$ cat src/rtl/sdft_synth.sv
// sdft_synth: sliding-DFT synthesis, sums the real parts of one framed bin block and scales by 1/N.
// Latency: eob beat in cycle t -> valid_o/data_o in t+2 (t+3 with SDFT_SYNTH_GAIN_EN); frame_err_o in t+1.
// Backpressure: none; every valid beat is consumed, malformed blocks are dropped and flagged.
module sdft_synth #(
   parameter int    N        = 4096,
   parameter int    DW       = 16,
   parameter int    IDW      = 32,
   parameter int    IMAG_EN  = 1,
   parameter int    IW       = IMAG_EN ? IDW*2 : IDW,
   parameter string SPECTRUM = "full",
   parameter int    AW       = (SPECTRUM == "full") ? $clog2(N) : $clog2(N)-1,
   parameter int    GW       = 16
) (
   input  logic                 clk_i,
   input  logic                 rstn_i,
   input  logic [IW-1:0]        data_i,
   input  logic                 sob_i,
   input  logic                 eob_i,
   input  logic                 valid_i,
   output logic [AW-1:0]        gain_idx_o,
   input  logic [GW-1:0]        gain_i,
   output logic signed [DW-1:0] data_o,
   output logic                 valid_o,
   output logic                 sat_alarm_o,
   output logic                 frame_err_o
);

   localparam int LOG2N  = $clog2(N);
   localparam bit HALF   = (SPECTRUM == "half");
`ifdef SDFT_SYNTH_GAIN_EN
   localparam int ACCW   = IDW + LOG2N + 1 + GW;
`else
   localparam int ACCW   = IDW + LOG2N + 1;
`endif
   localparam int CW     = (AW > 0) ? AW : 1;
   localparam int LAST_I = HALF ? N/2 - 1 : N - 1;
   localparam logic [CW-1:0] LAST = LAST_I[CW-1:0];
   localparam logic ST_IDLE = 1'b0;
   localparam logic ST_ACC  = 1'b1;

   logic                   r_state;
   logic [CW-1:0]          r_cnt;
   logic                   w_nstate;
   logic [CW-1:0]          w_ncnt;
   logic                   w_add, w_clr, w_fin, w_err, w_bin0;
   logic signed [IDW-1:0]  w_re;
   logic signed [ACCW-1:0] w_term;

   // accumulator-stage controls, either straight from the FSM or one cycle later behind the product register
   logic                   w_s_add, w_s_clr, w_s_fin;
   logic signed [ACCW-1:0] w_s_term;

   logic signed [ACCW-1:0] r_acc;
   logic                   r_done;
   logic signed [ACCW-1:0] w_scaled;
   logic                   w_sat;
   logic signed [DW-1:0]   w_sat_val;

   assign w_re = data_i[IDW-1:0];

   // block framing decode: decides per beat whether to start, accumulate, accept or flag the block
   always_comb begin
      w_nstate = r_state;
      w_ncnt   = r_cnt;
      w_add    = 1'b0;
      w_clr    = 1'b0;
      w_fin    = 1'b0;
      w_err    = 1'b0;
      w_bin0   = 1'b0;
      if (valid_i) begin
         if (sob_i) begin
            // a start inside a running block kills that block but opens a new one with this beat
            w_err  = (r_state == ST_ACC);
            w_add  = 1'b1;
            w_clr  = 1'b1;
            w_bin0 = 1'b1;
            if (eob_i || LAST_I == 0) begin
               w_nstate = ST_IDLE;
               w_ncnt   = '0;
               if (eob_i && LAST_I == 0) w_fin = 1'b1;
               else                      w_err = 1'b1;
            end else begin
               w_nstate = ST_ACC;
               w_ncnt   = CW'(1);
            end
         end else if (r_state == ST_ACC) begin
            if (eob_i) begin
               w_nstate = ST_IDLE;
               w_ncnt   = '0;
               if (r_cnt == LAST) begin
                  w_add = 1'b1;
                  w_fin = 1'b1;
               end else begin
                  w_err = 1'b1;
               end
            end else if (r_cnt == LAST) begin
               w_err    = 1'b1;
               w_nstate = ST_IDLE;
               w_ncnt   = '0;
            end else begin
               w_add  = 1'b1;
               w_ncnt = r_cnt + CW'(1);
            end
         end
      end
   end

   // FSM state, bin counter and framing error pulse
   always_ff @(posedge clk_i or negedge rstn_i) begin
      if (!rstn_i) begin
         r_state     <= ST_IDLE;
         r_cnt       <= '0;
         frame_err_o <= 1'b0;
      end else begin
         r_state     <= w_nstate;
         r_cnt       <= w_ncnt;
         frame_err_o <= w_err;
      end
   end

`ifdef SDFT_SYNTH_GAIN_EN
   localparam int PW = IDW + GW + 1;
   logic signed [PW-1:0]   w_prod;
   logic signed [PW-1:0]   w_gshift;
   logic signed [ACCW-1:0] w_gext;
   logic                   r_add, r_clr, r_fin;
   logic signed [ACCW-1:0] r_term;
   logic                   w_unused;

   assign gain_idx_o = sob_i ? '0 : r_cnt[AW-1:0];
   assign w_prod     = PW'(w_re) * PW'($signed({1'b0, gain_i}));
   assign w_gshift   = w_prod >>> (GW-1);
   assign w_gext     = ACCW'(w_gshift);
   // half spectrum folds the mirrored bins in by doubling every bin except bin 0
   assign w_term     = (HALF && !w_bin0) ? (w_gext <<< 1) : w_gext;
   assign w_unused   = ^data_i;

   // registered product stage so the multiplier does not sit in front of the accumulator adder
   always_ff @(posedge clk_i or negedge rstn_i) begin
      if (!rstn_i) begin
         r_add  <= 1'b0;
         r_clr  <= 1'b0;
         r_fin  <= 1'b0;
         r_term <= '0;
      end else begin
         r_add  <= w_add;
         r_clr  <= w_clr;
         r_fin  <= w_fin;
         r_term <= w_term;
      end
   end

   assign w_s_add  = r_add;
   assign w_s_clr  = r_clr;
   assign w_s_fin  = r_fin;
   assign w_s_term = r_term;
`else
   logic signed [ACCW-1:0] w_re_ext;
   logic                   w_unused;

   assign gain_idx_o = '0;
   assign w_re_ext   = ACCW'(w_re);
   // half spectrum folds the mirrored bins in by doubling every bin except bin 0
   assign w_term     = (HALF && !w_bin0) ? (w_re_ext <<< 1) : w_re_ext;
   assign w_unused   = ^{data_i, gain_i};

   assign w_s_add  = w_add;
   assign w_s_clr  = w_clr;
   assign w_s_fin  = w_fin;
   assign w_s_term = w_term;
`endif

   // accumulator: wide enough for N full-scale terms, so it never wraps
   always_ff @(posedge clk_i or negedge rstn_i) begin
      if (!rstn_i) begin
         r_acc  <= '0;
         r_done <= 1'b0;
      end else begin
         r_done <= w_s_fin;
         if (w_s_add) r_acc <= (w_s_clr ? '0 : r_acc) + w_s_term;
      end
   end

   assign w_scaled  = r_acc >>> LOG2N;
   // result fits in DW bits only if every bit from DW-1 upward is a copy of the sign
   assign w_sat     = !((&w_scaled[ACCW-1:DW-1]) || !(|w_scaled[ACCW-1:DW-1]));
   assign w_sat_val = w_scaled[ACCW-1] ? {1'b1, {(DW-1){1'b0}}} : {1'b0, {(DW-1){1'b1}}};

   // scale/saturate register; data_o holds between blocks
   always_ff @(posedge clk_i or negedge rstn_i) begin
      if (!rstn_i) begin
         data_o      <= '0;
         valid_o     <= 1'b0;
         sat_alarm_o <= 1'b0;
      end else begin
         valid_o     <= r_done;
         sat_alarm_o <= r_done && w_sat;
         if (r_done) data_o <= w_sat ? w_sat_val : w_scaled[DW-1:0];
      end
   end

endmodule

$ cat config.mk
export PLATFORM = ihp-sg13g2
export DESIGN_NAME = sdft_synth
export DESIGN_NICKNAME = d
export VERILOG_FILES = /design/src/rtl/sdft_synth.sv
export SDC_FILE = /design/constraint.sdc
export NUM_CORES = 1
export LEC_CHECK = 0
export BUFFER_PORTS_ARGS = -buffer_cell sg13g2_buf_2
export CORE_MARGIN = 24
export CORE_UTILIZATION = 60
export DETAILED_ROUTE_END_ITERATION = 10
export PLACE_DENSITY = 0.86
export SLEW_MARGIN = 0
export SYNTH_ARGS = -nofsm -noshare
export SYNTH_HDL_FRONTEND = slang
export SYNTH_SLANG_ARGS = --single-unit
export TNS_END_PERCENT = 50
$ cat constraint.sdc
create_clock -name clk_i -period 3.8 [get_ports clk_i]
set_input_delay 0.38 -clock clk_i [delete_from_list [all_inputs] [get_ports clk_i]]
set_output_delay 0.38 -clock clk_i [all_outputs]
set_load 0.02 [all_outputs]
; ---- Word-level counts from Yosys, hierarchy flattened
; Cells that the tools add are included.
[word_totals]
in_bits = 85
regBits = 78
output_inout_bits = 31
[op_classes]
muxes = 29
eq_ne = 1
n_addsub = 2
n_reduce_logical = 8
[ops]
columns = cell, n
row1 = 12-bit two-way mux, 4
row2 = 45-bit adder, 1
row3 = 45-bit two-way mux, 1
row4 = 16-bit two-way mux, 2
row5 = 1-bit two-way mux, 22
row6 = 18-bit AND reduction, 1
row7 = 18-bit OR reduction, 1
row8 = 12-bit by 1-bit adder with 12-bit output (second input constant), 1
row9 = 12-bit == test (second input constant), 1
row10 = 1-bit zero test, 2
row11 = 2-bit AND reduction, 1
row12 = 2-bit nonzero test, 1
row13 = 1-bit logical AND, 1
row14 = 1-bit logical OR, 1

; ---- Longest topological paths before layout
; Gate-level depths: netlist of run 1.
[logic_depth]
word_depth = 6
mapped_depth = 15
depth_no_buf = 11

; ---- Worst setup path after synthesis of run 1
; OpenSTA, ideal clock, no wires.
[synth_path]
path_kind = input to register
startpoint = input port data_i[14]
endpoint = register r_acc[43]
arrival_ns = 1.852
path_buffers = 3
path_stages = 14
slack_ns = 1.821
t_required_ns = 3.672
setup_time_ns = 0.128
path_cell_list = buf_8 xor2_1 a22oi_1 o21ai_1 nand3_1 o21ai_1 a22oi_1 buf_4 o21ai_1 a22oi_1 buf_4 mux2_1 or3_1 a21oi_1
[synth_via]
elab_chain_cells = 1
[synth_lines]
columns = element, line_no
row1 = from (decl), 16  ; input logic [IW-1:0] data_i,
row2 = 45-bit adder, 180  ; if (w_s_add) r_acc <= (w_s_clr ? '0 : r_acc) + w_s_term;
row3 = to (signal assigned), 180
row4 = to (decl), 53  ; logic signed [ACCW-1:0] r_acc;
; Every way passes these cells.
; A chain may end at the register's enable or synchronous reset.

; ---- Final worst setup path of run 1
[layout_path]
startpoint = register r_acc[0]
endpoint = register r_acc[33]
[layout_via]
elab_chain_cells = 2
[layout_lines]
columns = element, line_no
row1 = 45-bit two-way mux, 180
row2 = 45-bit adder, 180
; Every way passes these cells.

==> impl_metrics.tcl, run 1 <==
set metrics [dict create \
    status "finished with violations" \
    violations "fanout limit" \
    cts-buffers-inserted 17 \
    cts_resized 0 \
    period_minus_slack_ps 2710 \
    r2r-end "r_acc[33]" \
    reg2reg_from "r_acc[0]" \
    routabilityCongestion 0.509 \
    cts_sinks 78 \
    min_path_cells 3 \
    cp.arrival_ps 2870 \
    max_stage_delay_ps 430 \
    yosys_warnings 1 \
    top_layer "Metal5" \
    finalPower_w 0.00393 \
    die_area_mm2 0.0408 \
    drt-pass1-iter-count 5 \
    antenna_found_initial 0 \
    core_area_mm2 0.0232 \
    synth_cell_types 39 \
    slew_headroom_pct 79.4 \
    antenna_cells 0 \
    syn_area_per_cell_um2 12.2 \
    synth-seq-cells 78 \
    fin_cells 1215 \
    holdPathEnd "r_acc[3]" \
    crit_type "reg2reg" \
    drt_iter0_drc 694 \
    cp.required_ps 3960 \
    synth_cells 1162 \
    yosys.area.top_type "dfrbpq_1" \
    cts_setup_buffers 0 \
    yosysMostFrequentCell "o21ai_1" \
    wirelength_um 30200 \
    wl_per_cell_um 24.8 \
    dr_wl_metal3_um 13300 \
    clkLatencyLatePin_ps 300 \
    drc_errors 0 \
    cp-start-kind "flip-flop" \
    vias 8431 \
    p_per_area_mw_per_mm2 263 \
    place_inst 1196 \
    drive_gt1_share_pct 7.90 \
    synthFlopType "dfrbpq_1" \
    total_leakage_power_nw 591 \
    slowest_stage "o21ai_1" \
    syn2layout_area_growth_pct 5.24 \
    cts_tree "done" \
    worst_slew_pin_slew_ps 515 \
    rrSetupSlack_ps 1090 \
    cts-root-buf "buf_8" \
    fp.dieH_um 202 \
    ios 116 \
    holdBufCountCts 0 \
    ir_worst_vdd_v 0.0117 \
    grt.total_usage_pct 9.64 \
    rows 40 \
    fmax_mhz 369 \
    yosys-top-cells-area "dfrbpq_1 (27%), o21ai_1 (9.4%), a21oi_1 (7.7%)" \
    slew_viol_final 0 \
    period_share_pct 71.3 \
    hp-start "data_i[3]" \
    taps 0 \
    htree_levels 4 \
    final_nets 1300 \
    hold_violations 0 \
    drv_fanout 1 \
    endpoint_kind "flip-flop" \
    dieWidth_um 202 \
    place_hpwl_um 23300 \
    start_util_pct 61.3 \
    critical-path-top-delay-family "compound AO/OA/AOI/OAI gates" \
    syn_area_mm2 0.0142 \
    io_buffers 55 \
    wl_metal2_um 15000 \
    synthTopCellsByCount "o21ai_1 (148), a21oi_1 (120), nor2_1 (115), buf_1 (87), dfrbpq_1 (78)" \
    vias_per_cell 6.94 \
    setup_tns_ps 0 \
    max_cap_viol_count 0 \
    path_buf_inv 1 \
    yosysTopAreaCellShare_pct 26.9 \
    skew_ps 8.42 \
    cts.clk_slew.worst_paths_ps 30 \
    rsz0062_at_grt "false" \
    grt_max_degree 17 \
    gr-total-overflow 0 \
    grt_pass1_vias 7801 \
    wl_metal4_um 1850 \
    reg2reg_depth 12 \
    synth.yosys.seq_area_share_pct 26.9 \
    ant_nets 0 \
    clock_path_buffers 2 \
    hold_class "in2reg" \
    crit_path_max_fanout 8 \
    grt_pass1_wl_um 48500 \
    finalSetupViolCount 0 \
    crit_chain "a21o_1 -> a21oi_2 -> o21ai_1 -> nand4_1 -> a21oi_1 -> a22oi_1 -> o21ai_1 -> a22oi_1 -> buf_1 -> mux2_1 -> and3_1 -> nor3_2" \
]
-- placed cells by master (no fill, tap or decap), types with 2 or more instances in the layout --
cell type and n:
o21ai_1 148, a21oi_1 120, nor2_1 115, buf_1 112
dfrbpq_1 78, nand2_1 71, buf_2 56, a22oi_1 54
nand3_1 51, and2_1 41, inv_1 39, a21o_1 36
nor3_1 32, nor2b_1 25, or2_1 22, xnor2_1 22
nand2b_1 22, and3_1 21, nand4_1 20, a221oi_1 17
buf_16 16, nor4_1 15, xor2_1 13, or3_1 12
tielo 12, mux2_1 10, and4_1 7, nor2_2 6
nor3_2 4, nand2_2 3, a21oi_2 3, or4_1 3
and3_2 2, nor4_2 2
-- sequential cells by signal, summed over array words and instances, names as in the netlist --
| register | cells |
|---|---|
| r_acc | 45 |
| sat_alarm_o | 1 |
| frame_err_o | 1 |
| r_done | 1 |
| data_o | 16 |
| valid_o | 1 |
| r_state | 1 |
| r_cnt | 12 |
-- area by class of cell --
type                    count  area [um^2]
tie cells                  12         87.1
clock inverters             2         10.9
clock buffers              17          749
multi-input cells         900         8770
flip-flops and latches     78         3820
fillers                  1248         8250
inverters                  38          209
repair buffers            168         1320
-- per-layer routing --
layer | up-vias | global-route usage, %
Metal3 | 364 | 14.9
Metal2 | 3868 | 24.3
Metal5 | - | 0
Metal1 | 4194 | -
Metal4 | 5 | 0.308
-- stage by stage --
stage / util (%) / setup WS [ps] / cell area (um^2) / hold slack, ps
3_5_place_dp: 61.2 / 925 / 14200 / 288
3_3_place_gp: 61.2 / 984 / 14200 / 286
4_1_cts: 64.5 / 1160 / 15000 / 262
6_report: 64.5 / 1090 / 15000 / 283
2_1_floorplan: - / 1820 / 14300 / 191
5_1_grt: 64.5 / 916 / 15000 / 276
-- worst max-delay path by stage --
stage          startpoint        end  slack (ps)  cells past startpoint
3_3_place_gp      valid_i  r_acc[33]         980                     13
5_1_grt          r_acc[0]  r_acc[33]         920                     12
6_report         r_acc[0]  r_acc[33]        1090                     12
3_5_place_dp    data_i[0]  r_acc[33]         920                     13
4_1_cts          r_acc[0]  r_acc[33]        1160                     12
2_1_floorplan  data_i[14]  r_acc[43]        1820                     14
-- tightest hold or removal path, cell delays in order --
cell	delay, ps
buf_2	80
a21oi_1	50
a221oi_1	40
-- power by group --
group / total, W / internal [W] / switching [W]
combinational: 0.00144 / 0.000580 / 0.000865
clock: 0.000909 / 0.000631 / 0.000277
sequential: 0.00158 / 0.00139 / 0.000190
total: 0.00393 / 0.00260 / 0.00133
-- cell families after synthesis --
group,share of synthesized area (%)
XOR/XNOR,3.57
flip-flops,26.9
multiplexers,1.28
buffers and inverters,11.4
other,0.0510
AO/OA/AOI/OAI,26.6
AND/OR/NAND/NOR,30.3
(Power assumes the default switching activity.)
==> run 2, diff against run 1 <==
--- a/config.mk
+++ b/config.mk
@@ -5,11 +5,12 @@
 export SDC_FILE = /design/constraint.sdc
 export NUM_CORES = 1
 export LEC_CHECK = 0
+export ABC_AREA = 1
 export BUFFER_PORTS_ARGS = -buffer_cell sg13g2_buf_2
 export CORE_MARGIN = 24
-export CORE_UTILIZATION = 60
+export CORE_UTILIZATION = 57
 export DETAILED_ROUTE_END_ITERATION = 10
-export PLACE_DENSITY = 0.86
+export PLACE_DENSITY = 0.85
 export SLEW_MARGIN = 0
 export SYNTH_ARGS = -nofsm -noshare
 export SYNTH_HDL_FRONTEND = slang
==> constraint.sdc (replaced) <==
create_clock -name clk_i -period 2.5 [get_ports clk_i]
set_input_delay 0.25 -clock clk_i [delete_from_list [all_inputs] [get_ports clk_i]]
set_output_delay 0.25 -clock clk_i [all_outputs]
set_load 0.02 [all_outputs]
==> impl_metrics.tcl, run 2 <==
set metrics [dict create \
    cts-buffers-inserted 17 \
    synth_cell_types 30 \
    synth_compound_area_share_pct 15.0 \
    clock_path_buffers 2 \
    wl_per_cell_um 20.6 \
    wirelength_um 20800 \
    htree_levels 4 \
    largest_reg_flops 45 \
    vias 5781 \
    final_nets 1098 \
    critical-path-top-delay-family "buffers and inverters" \
    dpl-instance-area_mm2 0.0111 \
    endpoint_kind "flip-flop" \
    grt_pass1_wl_um 30600 \
    reg.largest.list "r_acc (45), data_o (16), r_cnt (12)" \
    status "finished with violations" \
    drive_gt1_share_pct 14.3 \
    fin_util_pct 70.2 \
    yosys-top-cells-area "dfrbpq_1 (38%), a21oi_1 (8.7%), nor2_1 (8.2%)" \
    wl_metal2_um 11100 \
    synthTopCellsByCount "inv_1 (131), nor2_1 (114), a21oi_1 (97), nand2_1 (81), dfrbpq_1 (78)" \
    rows 34 \
    taps 0 \
    min_path_cells 3 \
    fmax_mhz 357 \
    max_stage_delay_ps 200 \
    start_util_pct 59.3 \
    holdPathEnd "r_cnt[0]" \
    rrSetupSlack_ps -300 \
    syn_area_per_cell_um2 12.6 \
    layout_commonest_cell "buf_1" \
    yosysTopAreaCellShare_pct 37.7 \
    yosys_warnings 1 \
    fp.dieH_um 181 \
    synthSimpleGateAreaFrac_pct 28.7 \
    synth_comb_area_leader "simple AND/OR/NAND/NOR gates" \
    path_buf_inv 27 \
    cts_tree "done" \
    finalPower_w 0.00505 \
    gr-total-overflow 0 \
    slew_headroom_pct 87.6 \
    synth-seq-cells 78 \
    synthMuxAreaShare_pct 0.179 \
    slowest_stage "dfrbpq_2" \
    total_leakage_power_nw 396 \
    reg2reg_from "r_acc[2]" \
    cp.arrival_ps 3000 \
    drt-pass1-iter-count 5 \
    reg2reg_depth 33 \
    ir_worst_vdd_v 0.00525 \
    grt_pass1_vias 5267 \
    crit_type "reg2reg" \
    grt.total_usage_pct 7.59 \
    dr_wl_metal3_um 8310 \
    io_buffers 55 \
    wl_metal4_um 1440 \
    syn2layout_area_growth_pct 18.3 \
    cpMostUsedCell "buf_1" \
    synth_cells 804 \
    violations "fanout limit, setup timing" \
    yosys.area.top_type "dfrbpq_1" \
    period_share_pct 112 \
    place_hpwl_um 14500 \
    max_cap_viol_count 0 \
    r2r-end "r_acc[3]" \
    vias_per_cell 5.71 \
    grt_max_degree 17 \
    synth.yosys.seq_area_share_pct 37.7 \
    die_area_mm2 0.0329 \
    routabilityCongestion 0.512 \
    drv_fanout 1 \
    final_area_mm2 0.0120 \
    hold_class "in2reg" \
    core_area_mm2 0.0171 \
    hp-start "eob_i" \
    cts.clk_slew.worst_paths_ps 30 \
    skew_ps 5.99 \
    dieWidth_um 181 \
    synthFlopType "dfrbpq_1" \
    whs_ps 145 \
    cp.required_ps 2700 \
    antenna_cells 0 \
    ios 116 \
    place_ws_ps -189 \
    crit_path_max_fanout 3 \
    drt_iter0_drc 380 \
    cp-start-kind "flip-flop" \
    finalSetupViolCount 4 \
    final_cell_mix "buf_1 (153), inv_1 (133), nor2_1 (113)" \
    drc_errors 0 \
    cts_sinks 78 \
    cts-root-buf "buf_4" \
    rsz0062_at_grt "true" \
    finalWorstSetupSlack_ps -302 \
    synth-xor-area-share_pct 7.59 \
    yosysMostFrequentCell "inv_1" \
    period_minus_slack_ps 2800 \
    antenna_found_initial 0 \
    max_flop_register "r_acc" \
    p_per_area_mw_per_mm2 421 \
    syn_area_mm2 0.0101 \
    slew_viol_final 0 \
    worst_slew_pin_slew_ps 310 \
    hold_violations 0 \
    clkLatencyLatePin_ps 330 \
    nFillCells 795 \
    ant_nets 0 \
]
## run 2: cell count changes in the layout (fill, tap and decap cells not counted), sizes merged, moves of 25 or more
cell / delta
buf: +47
nand2: +53
inv: +94
a22oi: -39
and2: -30
a21o: -34
a21oi: -25
o21ai: -109
## run 2: how the worst max path moves through the flow
stage,from,end,slack [ps],cells after the start
finish,r_acc[2],r_acc[3],-300,33
global route,r_acc[2],r_acc[3],-500,33
CTS,r_acc[0],r_acc[42],20,37
detailed placement,valid_i,r_acc[42],-190,34
global placement,valid_i,r_acc[42],-110,34
floorplan,valid_i,r_acc[44],30,35
## run 2: stage by stage
step	instances	TNS [ps]
after detailed placement	938	-1460
after global routing	1013	-4690
after CTS	957	0
after floorplan	815	0
after global placement	938	-565
final	1013	-475
## run 2: kinds of logic (layout without fill, tap and decap cells)
| logic type | Yosys count | in the layout |
|---|---|---|
| other | 1 | 12 |
| flip-flops | 78 | 78 |
| AO/OA/AOI/OAI | 160 | 160 |
| buffers and inverters | 168 | 366 |
| multiplexers | 1 | 1 |
| AND/OR/NAND/NOR | 343 | 343 |
| XOR/XNOR | 53 | 53 |
## run 2: what timing repair did
item / CTS / global route
setup endpoints to repair: 0 / 35
setup buffers: 0 / 65
resized for setup: 0 / 20
hold buffers: 0 / 0
## run 2: area by class of cell
class                      instances  area (um^2)  share of cell area [%]
multi-input combinational        557         5270                    44.0
sequential                        78         3820                    31.9
timing repair buffer             215         1680                    14.0
inverter                         132          724                    6.04
clock buffer                      17          392                    3.27
tie                               12         87.1                   0.727
clock inverter                     2         10.9                  0.0908
## run 2: worst register-to-register path, delay by kind of cell (launching register included)
family,cells,stage delay [ps]
simple gates,4,310
buf+inv,27,1930
flops,1,200
xor+xnor,1,110
compound gates,1,90
## run 2: layer usage
| metal | global-route usage, % | vias up | part of all wire (%) |
|---|---|---|---|
| Metal5 | 0 | - | 0.038 |
| Metal4 | 0 | 4 | 6.9 |
| Metal3 | 11.3 | 228 | 40 |
| Metal2 | 20.0 | 2523 | 53 |
| Metal1 | - | 3026 | - |
## run 2: where the power goes
part	internal [W]	total [W]	switching (W)
clock network	0.000484	0.000820	0.000336
logic	0.000797	0.00187	0.00107
registers	0.00214	0.00236	0.000219
total	0.00342	0.00505	0.00163
==> run 3, diff against run 2 <==
--- a/config.mk
+++ b/config.mk
@@ -5,12 +5,12 @@
 export SDC_FILE = /design/constraint.sdc
 export NUM_CORES = 1
 export LEC_CHECK = 0
-export ABC_AREA = 1
 export BUFFER_PORTS_ARGS = -buffer_cell sg13g2_buf_2
 export CORE_MARGIN = 24
-export CORE_UTILIZATION = 57
+export CORE_UTILIZATION = 60
 export DETAILED_ROUTE_END_ITERATION = 10
-export PLACE_DENSITY = 0.85
+export PLACE_DENSITY = 0.86
+export REMOVE_ABC_BUFFERS = 1
 export SLEW_MARGIN = 0
 export SYNTH_ARGS = -nofsm -noshare
 export SYNTH_HDL_FRONTEND = slang
==> constraint.sdc (replaced) <==
create_clock -name clk_i -period 3.2 [get_ports clk_i]
set_input_delay 0.32 -clock clk_i [delete_from_list [all_inputs] [get_ports clk_i]]
set_output_delay 0.32 -clock clk_i [all_outputs]
set_load 0.02 [all_outputs]
==> impl_metrics.tcl, run 3 (synthesis gave the netlist of run 1 again) <==
set metrics [dict create \
    status "finished with violations" \
    violations "fanout limit" \
    layout_commonest_cell "o21ai_1" \
    ant_nets 0 \
    vias_per_cell 6.84 \
    crit_type "in2reg" \
    total_leakage_power_nw 589 \
    finalSetupViolCount 0 \
    dr_wl_metal3_um 12700 \
    taps 0 \
    fp.dieH_um 202 \
    cp.arrival_ps 2710 \
    slew_headroom_pct 84.1 \
    cts_tree "done" \
    period_minus_slack_ps 2540 \
    cts-root-buf "buf_8" \
    worst_slew_pin_slew_ps 399 \
    max_flop_register "r_acc" \
    rows 40 \
    cts_setup_buffers 0 \
    drv_fanout 1 \
    multi_input_area_mm2 0.00877 \
    grt_pass1_wl_um 48100 \
    largest_reg_flops 45 \
    slew_viol_final 0 \
    cts.clk_slew.worst_paths_ps 30 \
    final_cell_mix "o21ai_1 (148), a21oi_1 (120), nor2_1 (115)" \
    whs_ps 229 \
    cts_resized 0 \
    antenna_found_initial 0 \
    crit_path_max_fanout 8 \
    wl_metal4_um 2040 \
    nFillCells 1257 \
    vias 8312 \
    endpoint_kind "flip-flop" \
    final_nets 1301 \
    ir_worst_vdd_v 0.0199 \
    start_util_pct 61.3 \
    antenna_cells 0 \
    htree_levels 4 \
    drive_gt1_share_pct 7.89 \
    grt_pass1_vias 7907 \
    gr-total-overflow 0 \
    wirelength_um 29700 \
    die_area_mm2 0.0408 \
    fmax_mhz 393 \
    io_buffers 55 \
    wl_per_cell_um 24.4 \
    drt-pass1-iter-count 5 \
    core_area_mm2 0.0232 \
    drc_errors 0 \
    wl_metal2_um 14800 \
    hold_class "in2reg" \
    rsz0062_at_grt "false" \
    routabilityCongestion 0.506 \
    syn2layout_area_growth_pct 5.29 \
    max_cap_viol_count 0 \
    place_hpwl_um 23000 \
    dieWidth_um 202 \
    register_area_mm2 0.00382 \
    hold_violations 0 \
    cts_sinks 78 \
    ios 116 \
    clkLatencyLatePin_ps 310 \
    cp-start-kind "input port" \
    skew_ps 14.4 \
    holdBufCountCts 0 \
    grt_max_degree 17 \
    drt_iter0_drc 742 \
    finalPower_w 0.00465 \
    reg.largest.list "r_acc (45), data_o (16), r_cnt (12)" \
    clock_path_buffers 2 \
    cts-buffers-inserted 17 \
    cp.required_ps 3370 \
    period_share_pct 79.4 \
    setup_tns_ps 0 \
    p_per_area_mw_per_mm2 311 \
    grt.total_usage_pct 9.61 \
]
## run 3: final timing paths
path / slack [ps] / end / cells after the start / startpoint
max in group asynchronous: 2150 / r_acc[0] / 4 / rstn_i
min in group asynchronous: 250 / data_o[5] / 1 / rstn_i
max: 660 / r_acc[37] / 15 / sob_i
min reg2reg: 290 / data_o[13] / 2 / data_o[13]
min: 230 / r_acc[3] / 3 / data_i[3]
max reg2reg: 740 / r_acc[37] / 14 / r_acc[13]
## run 3: where the power goes
group | internal, W | switching (W)
logic | 0.000691 | 0.00101
registers | 0.00165 | 0.000228
clock network | 0.000750 | 0.000325
## run 3: layout make-up
type / count / area share (%)
flip-flops and latches: 78 / 25.5
multi-input cells: 900 / 58.6
repair buffers: 169 / 8.87
clock buffers: 17 / 5.00
inverters: 38 / 1.39
clock inverters: 2 / 0.0727
tie cells: 12 / 0.581
## run 3: metal layers
layer   part of all wire [%]  vias up  track usage, %
Metal1                     -     4201               -
Metal2                    50     3751            24.1
Metal3                    43      340            14.9
Metal4                   6.9       20           0.542
Metal5                  0.44        -               0
## run 3: worst max-delay path, stage by stage
cell and delay [ps]:
buf_2 120, and2_1 210, buf_1 200, buf_1 210, nor2_1 80, a22oi_1 110
o21ai_1 70, a22oi_1 280, o21ai_1 210, a22oi_1 210, buf_1 220, buf_1 140
mux2_1 170, o21ai_1 90, a21oi_1 70
## run 3: metrics by stage
step | instance area (um^2) | std cells | util (%) | setup slack [ps]
after floorplan | 12900 | 1028 | - | 368
after global placement | 14200 | 1197 | 61.2 | 440
after detailed placement | 14200 | 1197 | 61.2 | 429
after CTS | 15000 | 1216 | 64.5 | 734
after global routing | 15000 | 1216 | 64.5 | 461
final | 15000 | 1216 | 64.5 | 658
